**src/rtl/shift_deserializer.sv**
```systemverilog
// Serial-to-parallel deserializer with sync framing.
// Flags aborted frames and words dropped while the output is held.
module shift_deserializer #(
  parameter int WIDTH     = 8,
  parameter bit MSB_FIRST = 1'b1
) (
  input  logic             clk,
  input  logic             reset_n,
  input  logic             bit_en,
  input  logic             s_in,
  input  logic             sync,
  input  logic             d_ack,
  output logic [WIDTH-1:0] d_out,
  output logic             d_valid,
  output logic             frame_err,
  output logic             overrun
);

  localparam int CW = $clog2(WIDTH) + 1;

  typedef enum logic {
    IDLE,
    SHIFT
  } state_t;

  state_t           state_q, state_d;
  logic [CW-1:0]    count_q, count_d;
  logic [WIDTH-1:0] sreg_q, sreg_d;
  logic [WIDTH-1:0] shifted, first;
  logic             done, abort, load;

  // First bit is placed so that WIDTH-1 further shifts land it at the far end.
  always_comb begin
    if (MSB_FIRST) begin
      shifted = (sreg_q << 1) | WIDTH'(s_in);
      first   = WIDTH'(s_in);
    end else begin
      shifted = (sreg_q >> 1) | {s_in, {(WIDTH-1){1'b0}}};
      first   = {s_in, {(WIDTH-1){1'b0}}};
    end
  end

  always_comb begin
    state_d = state_q;
    count_d = count_q;
    sreg_d  = sreg_q;
    done    = 1'b0;
    abort   = 1'b0;
    if (bit_en) begin
      case (state_q)
        IDLE: begin
          if (sync) begin
            sreg_d  = first;
            count_d = CW'(1);
            state_d = SHIFT;
          end
        end
        SHIFT: begin
          if (sync) begin
            abort   = 1'b1;
            sreg_d  = first;
            count_d = CW'(1);
          end else if (count_q == CW'(WIDTH - 1)) begin
            done    = 1'b1;
            sreg_d  = shifted;
            count_d = count_q + CW'(1);
            state_d = IDLE;
          end else begin
            sreg_d  = shifted;
            count_d = count_q + CW'(1);
          end
        end
        default: state_d = IDLE;
      endcase
    end
  end

  assign load = done && (!d_valid || d_ack);

  always_ff @(posedge clk or negedge reset_n) begin
    if (!reset_n) begin
      state_q <= IDLE;
      count_q <= '0;
      sreg_q  <= '0;
    end else begin
      state_q <= state_d;
      count_q <= count_d;
      sreg_q  <= sreg_d;
    end
  end

  // A completing word wins over a same-edge ack, so d_valid stays set.
  always_ff @(posedge clk or negedge reset_n) begin
    if (!reset_n) begin
      d_out     <= '0;
      d_valid   <= 1'b0;
      frame_err <= 1'b0;
      overrun   <= 1'b0;
    end else begin
      frame_err <= abort;
      if (load) begin
        d_out   <= shifted;
        d_valid <= 1'b1;
      end else if (d_ack) begin
        d_valid <= 1'b0;
      end
      if (done && !load) overrun <= 1'b1;
    end
  end

endmodule

```
**config.mk**
```make
export PLATFORM = asap7
export DESIGN_NAME = shift_deserializer
export DESIGN_NICKNAME = d
export VERILOG_FILES = /design/src/rtl/shift_deserializer.sv
export SDC_FILE = /design/constraint.sdc
export NUM_CORES = 1
export LEC_CHECK = 0
export BUFFER_PORTS_ARGS = -buffer_cell BUFx2_ASAP7_75t_R
export CELL_PAD_IN_SITES_DETAIL_PLACEMENT = 0
export CELL_PAD_IN_SITES_GLOBAL_PLACEMENT = 1
export CORE_MARGIN = 1.2
export CORE_UTILIZATION = 45
export CORNER = TC
export DETAILED_ROUTE_END_ITERATION = 8
export HOLD_SLACK_MARGIN = 5.0
export PLACE_DENSITY = 0.81
export SYNTH_ARGS = -nofsm -noshare
export SYNTH_HDL_FRONTEND = slang
export SYNTH_SLANG_ARGS = --single-unit
```
**constraint.sdc**
```tcl
# times in ps, capacitances in fF
create_clock -name clk -period 640 [get_ports clk]
set_input_delay 96 -clock clk [delete_from_list [all_inputs] [get_ports clk]]
set_output_delay 96 -clock clk [all_outputs]
set_load 0.5 [all_outputs]
```
==> impl_metrics.ini, run 1 <==
[clock_tree]
holdBufCountCts = 0
clock_tree.buffer_depth = 2
worstSkewPairLatency_ps = 48
htree_levels = 1
path_clk_slew_ps = 38
cts_root_buf = BUFx2
postCtsSetupRepairBufs = 0
clock_sinks = 23
cts_tree = built
post_cts_resized = 0
numCtsBuffers = 3

[drt]
drt_wl_total_um = 240
wl_per_cell_um = 1.37
dr_wl_m4_um = 20
viasPerCell = 5.55
vias = 971
firstDrtPassIters = 2
m3_length_um = 118
top_layer = M5
m2Wirelength_um = 89
drt-initial-drc-count = 20
drc_errors = 0
ant_nets = 0

[sta]
setup_viol = 0
slew_headroom_pct = 69.3
fmax_mhz = 3490
tns_ps = 0
period_share_pct = 44.8
worst_slew_pin_slew_ps = 98.3
rsz0062_at_grt = false
drv_slew = 0
fin_crit_ps = 287
holdWs_ps = 53.7
hold_violations = 0
fin_skew_ps = 4.89

[min_path]
hold_class = primary input to asynchronous set/reset pin

[global_route]
grt_pass1_wl_um = 420
grt_use_total_pct = 4.83
grt_pass1_vias = 941
grt_max_degree = 24
overflow = 0

[flow_run]
cap_viol_max_count = 0

[yosys]
async_reset_ff_share_pct = 100
synth.distinct_cells = 23
yosysSeqAreaShare_pct = 57.4
syn_inst = 97
synth_seq_cells = 23
netlist_area_um2 = 15.2
synth-main-ff-cell = DFFASRHQNx1
ys_warn_count = 1
synth.avg_cell_area_um2 = 0.157

[placed_design]
gp_congestion = 0.475
post-dp-hpwl_um = 182
numPortBuffers = 16

[power_and_ir_drop]
ir_drop_uv = 3450
power_density_nw_per_um2 = 6660
leakage_nw = 10.7

[setup_path]
cp_slowest_stage_delay_ps = 88
cp_top_family = simple AND/OR/NAND/NOR gates
crit_path_max_fanout = 9
crit_start = count_q[0]$_DFFE_PN0P_
crit_arrival_ps = 316
timing.rr.start = count_q[0]$_DFFE_PN0P_
critical_path_buf_inv_count = 0
start_kind = flop
end_kind = flop
critPathSlowestCell = DFFASRHQNx1
required_ps = 669
worstPathCellList = OR4x1 -> OR5x1 -> AND2x2 -> AOI21x1
crit_type = flop to flop

[finish]
drive_gt1_share_pct = 25.9
layout.nets = 142
n_antenna_cell = 0
area_growth_pct = 21.2

[die]
fp.dieH_um = 8.21
die-area_um2 = 67.4
fp-row-count = 20
core_um2 = 30.9
die-width_um = 8.21
start_util_pct = 49.1
ios = 17

[run_status]
status = completed
final timing paths:
check / cells past startpoint / slack [ps] / end
max: 4 / 353 / d_out[5]$_DFFE_PN0P_
min: 1 / 54 / state_q$_DFFE_PN0P_
max reg2reg: 4 / 353 / d_out[5]$_DFFE_PN0P_
min reg2reg: 1 / 55 / sreg_q[1]$_DFFE_PN0P_
max in group asynchronous: 1 / 558 / d_out[3]$_DFFE_PN0P_
min in group clk: 1 / 55 / sreg_q[1]$_DFFE_PN0P_
cells in the final DEF (no fill, tap or decap):
master,n
NOR2x1,3
OAI22x1,6
TIEHIx1,23
NOR2x2,1
BUFx2,20
OA211x2,1
OR3x1,2
OR2x2,2
AND2x2,6
AND4x1,1
OR5x1,2
OR4x2,1
AO21x1,4
OA21x2,4
INVx1,21
AO22x1,1
NAND2x1,1
DFFASRHQNx1,23
AOI21x1,8
AND3x1,1
OR4x1,3
OAI21x1,1
logic make-up after synthesis:
group           count (synthesis)  share of synthesized area, %
flops                          23                          57.4
simple gates                   23                          14.6
other cells                     1                         0.288
buf+inv                        25                          8.45
compound gates                 25                          19.3
synth_stat cells, drive strengths merged (2+ instances only):
| cell type | number | share of area [%] |
|---|---|---|
| OR4 | 4 | 2.8 |
| AND2 | 6 | 3.5 |
| INV | 21 | 6.0 |
| OR2 | 2 | 1.2 |
| OA21 | 4 | 2.7 |
| DFFASRHQN | 23 | 57 |
| NOR2 | 4 | 2.7 |
| OR3 | 2 | 1.2 |
| OAI22 | 6 | 5.8 |
| AOI21 | 8 | 6.1 |
| AO21 | 4 | 2.3 |
| BUF | 4 | 2.4 |
| OR5 | 2 | 1.5 |
flip-flops by register name (all words and copies together) (netlist names):
name       count
count_q        4
d_out          8
d_valid        1
frame_err      1
overrun        1
sreg_q         7
state_q        1
worst reg2reg max path: stages (launching register included):
cell         delay [ps]
DFFASRHQNx1          88
OR4x1                55
OR5x1                76
AND2x2               36
AOI21x1              13
area by class of cell:
type | instances | area, µm²
multi-input cells | 48 | 5.15
flip-flops and latches | 23 | 8.72
fillers | 175 | 12.5
inverters | 21 | 0.919
well taps | 40 | 1.17
tie cells | 23 | 1.01
clock buffers | 4 | 0.292
repair buffers | 16 | 1.17
through the flow:
step	utilization [%]	std cells	setup WS (ps)	power (mW)	area (µm²)
3_3_place_gp	58.6	171	352	0.105	18.1
4_1_cts	59.6	175	354	0.124	18.4
2_1_floorplan	-	119	379	0.0935	16.2
5_1_grt	59.6	175	347	0.128	18.4
3_5_place_dp	58.6	171	346	0.106	18.1
6_report	59.6	175	353	0.123	18.4
where the power goes:
group | internal [mW] | switching [mW]
sequential | 0.0527 | 0.0104
combinational | 0.0221 | 0.0188
clock | 0.00640 | 0.0122
routing by layer:
layer  up-vias  global-route usage, %
M7           -                      0
M6           0                      0
M5           0                   1.96
M4          11                   2.01
M3          57                   9.62
M2         534                   10.2
M1         369                      -
(Power assumes the default switching activity.)
==> inputs of run 2 (changes only) <==
--- a/config.mk
+++ b/config.mk
@@ -9,11 +9,11 @@
 export CELL_PAD_IN_SITES_DETAIL_PLACEMENT = 0
 export CELL_PAD_IN_SITES_GLOBAL_PLACEMENT = 1
 export CORE_MARGIN = 1.2
-export CORE_UTILIZATION = 45
+export CORE_UTILIZATION = 41
 export CORNER = TC
 export DETAILED_ROUTE_END_ITERATION = 8
 export HOLD_SLACK_MARGIN = 5.0
-export PLACE_DENSITY = 0.81
+export PLACE_DENSITY = 0.78
 export SYNTH_ARGS = -nofsm -noshare
 export SYNTH_HDL_FRONTEND = slang
 export SYNTH_SLANG_ARGS = --single-unit
==> constraint.sdc (replaced) <==
# times in ps, capacitances in fF
create_clock -name clk -period 260 [get_ports clk]
set_input_delay 39 -clock clk [delete_from_list [all_inputs] [get_ports clk]]
set_output_delay 39 -clock clk [all_outputs]
set_load 0.5 [all_outputs]
==> impl_metrics.ini, run 2 (synthesis gave the netlist of run 1 again) <==
[sta]
fin_skew_ps = 5.08
fin_ws_ps = 12.3
fin_crit_ps = 248
setup_viol = 0
period_share_pct = 95.3
fmax_mhz = 4040
tns_ps = 0
hold_violations = 0
holdWs_ps = 9.39
drv_slew = 0
rsz0062_at_grt = false
slew_headroom_pct = 68.8
worst_slew_pin_slew_ps = 99.8

[clock_tree]
postCtsSetupRepairBufs = 0
numCtsBuffers = 3
worstSkewPairLatency_ps = 48
cts_tree = built
clock_tree.buffer_depth = 2
clock_sinks = 23
path_clk_slew_ps = 38
htree_levels = 1
cts_root_buf = BUFx2

[finish]
postLayoutCoreUtil_pct = 56.9
area_growth_pct = 27.4
largest-register = d_out
instances_no_fill = 187
largestRegisters = d_out (8), sreg_q (7), count_q (4)
fillCellCount = 190
layout.nets = 152
drive_gt1_share_pct = 31.7
largest_register_ffs = 8
fin_area_um2 = 19.3
n_antenna_cell = 0
final_cell_mix = 23 x DFFASRHQNx1, 23 x TIEHIx1, 21 x INVx1, 21 x BUFx2, 9 x BUFx3

[die]
fp.dieH_um = 8.49
start_util_pct = 44.7
die-width_um = 8.49
core_um2 = 34.0
fp-row-count = 21
die-area_um2 = 72.0
ios = 17

[placed_design]
dp_slack_ps = 10.2
post_dp_cell_area_um2 = 19.0
numPortBuffers = 16
gp_congestion = 0.486
post-dp-hpwl_um = 196
dp_cells = 182

[setup_path]
crit_arrival_ps = 277
start_kind = flop
cp_top_family = simple AND/OR/NAND/NOR gates
worst_r2r_path_depth = 4
timing.rr.start = count_q[0]$_DFFE_PN0P_
rrSetupSlack_ps = 12
critPathSlowestCell = OR5x2
worstPathCellList = OR4x1 -> OR5x2 -> AND2x2 -> AOI21x1
cp_slowest_stage_delay_ps = 73
crit_path_max_fanout = 9
crit_start = count_q[0]$_DFFE_PN0P_
required_ps = 289
critical_path_buf_inv_count = 0
crit_type = flop to flop
r2r_end = d_out[6]$_DFFE_PN0P_
path_depth = 4
end_kind = flop
cp-endpoint = d_out[6]$_DFFE_PN0P_

[drt]
firstDrtPassIters = 2
drt-initial-drc-count = 22
dr_wl_m4_um = 18
m3_length_um = 127
wl_per_cell_um = 1.36
drt_wl_total_um = 254
ant_nets = 0
m2Wirelength_um = 96
drc_errors = 0
viasPerCell = 5.29
vias = 989

[min_path]
hold_class = primary input to flop

[power_and_ir_drop]
p_total_mw = 0.316
power_density_nw_per_um2 = 16300
ir_drop_uv = 3310
leakage_nw = 12.2

[global_route]
overflow = 0
grt_pass1_wl_um = 445
grt_use_total_pct = 4.93
grt_pass1_vias = 988
grt_max_degree = 24

[run_status]
status = completed

[flow_run]
cap_viol_max_count = 0
==> run 2: cell type report <==
type / instances / area [µm²] / share of cell area, %
multi-input combinational: 48 / 5.16 / 26.7
clock buffer: 4 / 0.292 / 1.51
tap: 42 / 1.22 / 6.33
tie: 23 / 1.01 / 5.20
sequential: 23 / 8.72 / 45.1
timing repair buffer: 26 / 2.03 / 10.5
inverter: 21 / 0.919 / 4.75
==> run 2: routing by layer <==
layer	vias up	GRT usage, %	share of wire, %
M1	389	-	-
M2	550	10.9	38
M3	39	9.63	50
M4	11	1.78	7.1
M5	0	1.91	4.3
M6	0	0	0
M7	-	0	0
==> run 2: repair_timing <==
item	in CTS	in global routing
endpoints found under the hold margin	23	0
resized for setup	0	1
setup endpoints to repair	0	4
hold buffers	1	0
==> run 2: worst reg2reg max path: cells and delay by family, from the launching register on <==
kind	cells	stage delay (ps)
flops	1	68
simple gates	3	150
compound gates	1	12
==> run 2: power by group <==
part | internal [mW] | total [mW] | leakage [nW] | switching, mW
Clock | 0.0158 | 0.0456 | 0.273 | 0.0298
Sequential | 0.130 | 0.147 | 3.87 | 0.0178
Combinational | 0.0656 | 0.123 | 8.04 | 0.0570
Total | 0.211 | 0.316 | 12.2 | 0.105
==> run 2: worst min path at each step <==
stage / from / end / slack, ps / cells after the start
finish: bit_en / frame_err$_DFF_PN0_ / 9 / 2
global route: bit_en / frame_err$_DFF_PN0_ / 5 / 2
CTS: bit_en / frame_err$_DFF_PN0_ / 8 / 2
detailed placement: reset_n / sreg_q[6]$_DFFE_PN0P_ / 58 / 1
global placement: reset_n / d_out[7]$_DFFE_PN0P_ / 58 / 1
floorplan: reset_n / count_q[0]$_DFFE_PN0P_ / 18 / 0
==> inputs of run 3 (changes only) <==
--- a/config.mk
+++ b/config.mk
@@ -9,11 +9,11 @@
 export CELL_PAD_IN_SITES_DETAIL_PLACEMENT = 0
 export CELL_PAD_IN_SITES_GLOBAL_PLACEMENT = 1
 export CORE_MARGIN = 1.2
-export CORE_UTILIZATION = 41
+export CORE_UTILIZATION = 45
 export CORNER = TC
 export DETAILED_ROUTE_END_ITERATION = 8
 export HOLD_SLACK_MARGIN = 5.0
-export PLACE_DENSITY = 0.78
+export PLACE_DENSITY = 0.81
 export SYNTH_ARGS = -nofsm -noshare
 export SYNTH_HDL_FRONTEND = slang
 export SYNTH_SLANG_ARGS = --single-unit
==> constraint.sdc (replaced) <==
# times in ps, capacitances in fF
create_clock -name clk -period 250 [get_ports clk]
set_input_delay 37.5 -clock clk [delete_from_list [all_inputs] [get_ports clk]]
set_output_delay 37.5 -clock clk [all_outputs]
set_load 0.5 [all_outputs]
==> impl_metrics.ini, run 3 (synthesis gave the netlist of run 1 again) <==
[finish]
area_growth_pct = 27.0
drive_gt1_share_pct = 31.7
largest_register_ffs = 8
largestRegisters = d_out (8), sreg_q (7), count_q (4)
final_cell_mix = 23 x DFFASRHQNx1, 23 x TIEHIx1, 21 x INVx1, 21 x BUFx2, 9 x BUFx3
instances_no_fill = 185
n_antenna_cell = 0
layout.nets = 152
largest-register = d_out
fin_area_um2 = 19.3

[die]
start_util_pct = 49.1
die-area_um2 = 67.4
ios = 17
core_um2 = 30.9
die-width_um = 8.21
fp.dieH_um = 8.21
fp-row-count = 20

[drt]
vias = 1039
drt-initial-drc-count = 33
wl_per_cell_um = 1.42
viasPerCell = 5.62
drc_errors = 0
drt_wl_total_um = 262
firstDrtPassIters = 2
ant_nets = 0

[placed_design]
gp_congestion = 0.455
numPortBuffers = 16
post-dp-hpwl_um = 200
dp_cells = 180
post_dp_cell_area_um2 = 18.9

[setup_path]
end_kind = flop
rrSetupSlack_ps = 10
crit_path_max_fanout = 6
worst_r2r_path_depth = 6
worstPathCellList = OR4x1 -> BUFx3 -> OR4x2 -> NOR2x2 -> BUFx3 -> AOI21x1
start_kind = flop
critical_path_buf_inv_count = 2
cp_top_family = simple AND/OR/NAND/NOR gates
crit_type = flop to flop
timing.rr.start = state_q$_DFFE_PN0P_
required_ps = 294
r2r_end = d_out[4]$_DFFE_PN0P_
critPathSlowestCell = DFFASRHQNx1
cpMostUsedCell = BUFx3
cp_slowest_stage_delay_ps = 69
crit_start = state_q$_DFFE_PN0P_
crit_arrival_ps = 285

[clock_tree]
numCtsBuffers = 3
worstSkewPairLatency_ps = 48
htree_levels = 1
cts_tree = built
clock_tree.buffer_depth = 2
clock_sinks = 23
cts_root_buf = BUFx2
postCtsSetupRepairBufs = 0
path_clk_slew_ps = 37

[sta]
tns_ps = 0
holdWs_ps = 6.94
setup_viol = 0
fin_crit_ps = 240
hold_violations = 0
worst_slew_pin_slew_ps = 99.9
period_share_pct = 96.2
rsz0062_at_grt = false
fin_skew_ps = 4.01
slew_headroom_pct = 68.8
drv_slew = 0
fmax_mhz = 4160

[global_route]
grt_pass1_wl_um = 453
grt_max_degree = 24
overflow = 0
grt_pass1_vias = 996
grt-busiest-layer = M2
use_m3_pct = 9.39
global_route.usage.m2_pct = 12.9
m4_usage_pct = 1.40
grt_use_total_pct = 5.29

[power_and_ir_drop]
leakage_nw = 12.2
power_density_nw_per_um2 = 17100
p_total_mw = 0.330
ir_drop_uv = 8890

[run_status]
status = completed

[min_path]
hold_class = primary input to flop
hold_depth = 2
hold_start = bit_en
holdPathEnd = frame_err$_DFF_PN0_

[flow_run]
cap_viol_max_count = 0
-- run 3: cell counts in the layout (fill, tap and decap cells not counted) --
Identical to the previous run, type by type.
-- run 3: worst max-delay path by stage --
stage / endpoint / depth (start not counted) / slack (ps)
after floorplan: d_out[2]$_DFFE_PN0P_ / 5 / 4
after global placement: d_out[2]$_DFFE_PN0P_ / 4 / 13
after detailed placement: d_out[6]$_DFFE_PN0P_ / 4 / 9
after CTS: d_out[6]$_DFFE_PN0P_ / 4 / 5
after global routing: d_out[6]$_DFFE_PN0P_ / 6 / 4
final: d_out[4]$_DFFE_PN0P_ / 6 / 10
-- run 3: metal layers --
metal	wire length, µm	up-vias
M7	0	-
M6	0	0
M5	14	0
M4	18	13
M3	120	53
M2	108	584
M1	-	389
-- run 3: worst reg2reg max path: stages, from the launching register on --
cell	delay [ps]
DFFASRHQNx1	69
OR4x1	45
BUFx3	23
OR4x2	49
NOR2x2	12
BUFx3	26
AOI21x1	13
-- run 3: cell type report --
class                           instances  area [µm²]
Tie cell                               23        1.01
Sequential cell                        23        8.72
Tap cell                               40        1.17
Inverter                               21       0.919
Timing Repair Buffer                   26        2.03
Fill cell                             172        11.6
Clock buffer                            4       0.292
Multi-Input combinational cell         48        5.16
-- run 3: stage by stage --
| step | util (%) | worst slack, ps |
|---|---|---|
| floorplan | - | 3.79 |
| global placement | 61.2 | 12.8 |
| detailed placement | 61.2 | 8.79 |
| CTS | 62.4 | 5.08 |
| global route | 62.4 | 3.82 |
| finish | 62.4 | 9.52 |
-- run 3: what timing repair did --
action | in CTS | in global routing
hold endpoints to repair | 23 | 0
hold buffers | 1 | 0
setup endpoints to repair | 0 | 2
gates resized for setup | 0 | 1
-- run 3: report_power, final --
group / total, mW / internal (mW) / switching [mW]
Combinational: 0.128 / 0.0682 / 0.0599
Sequential: 0.154 / 0.135 / 0.0191
Clock: 0.0480 / 0.0164 / 0.0317
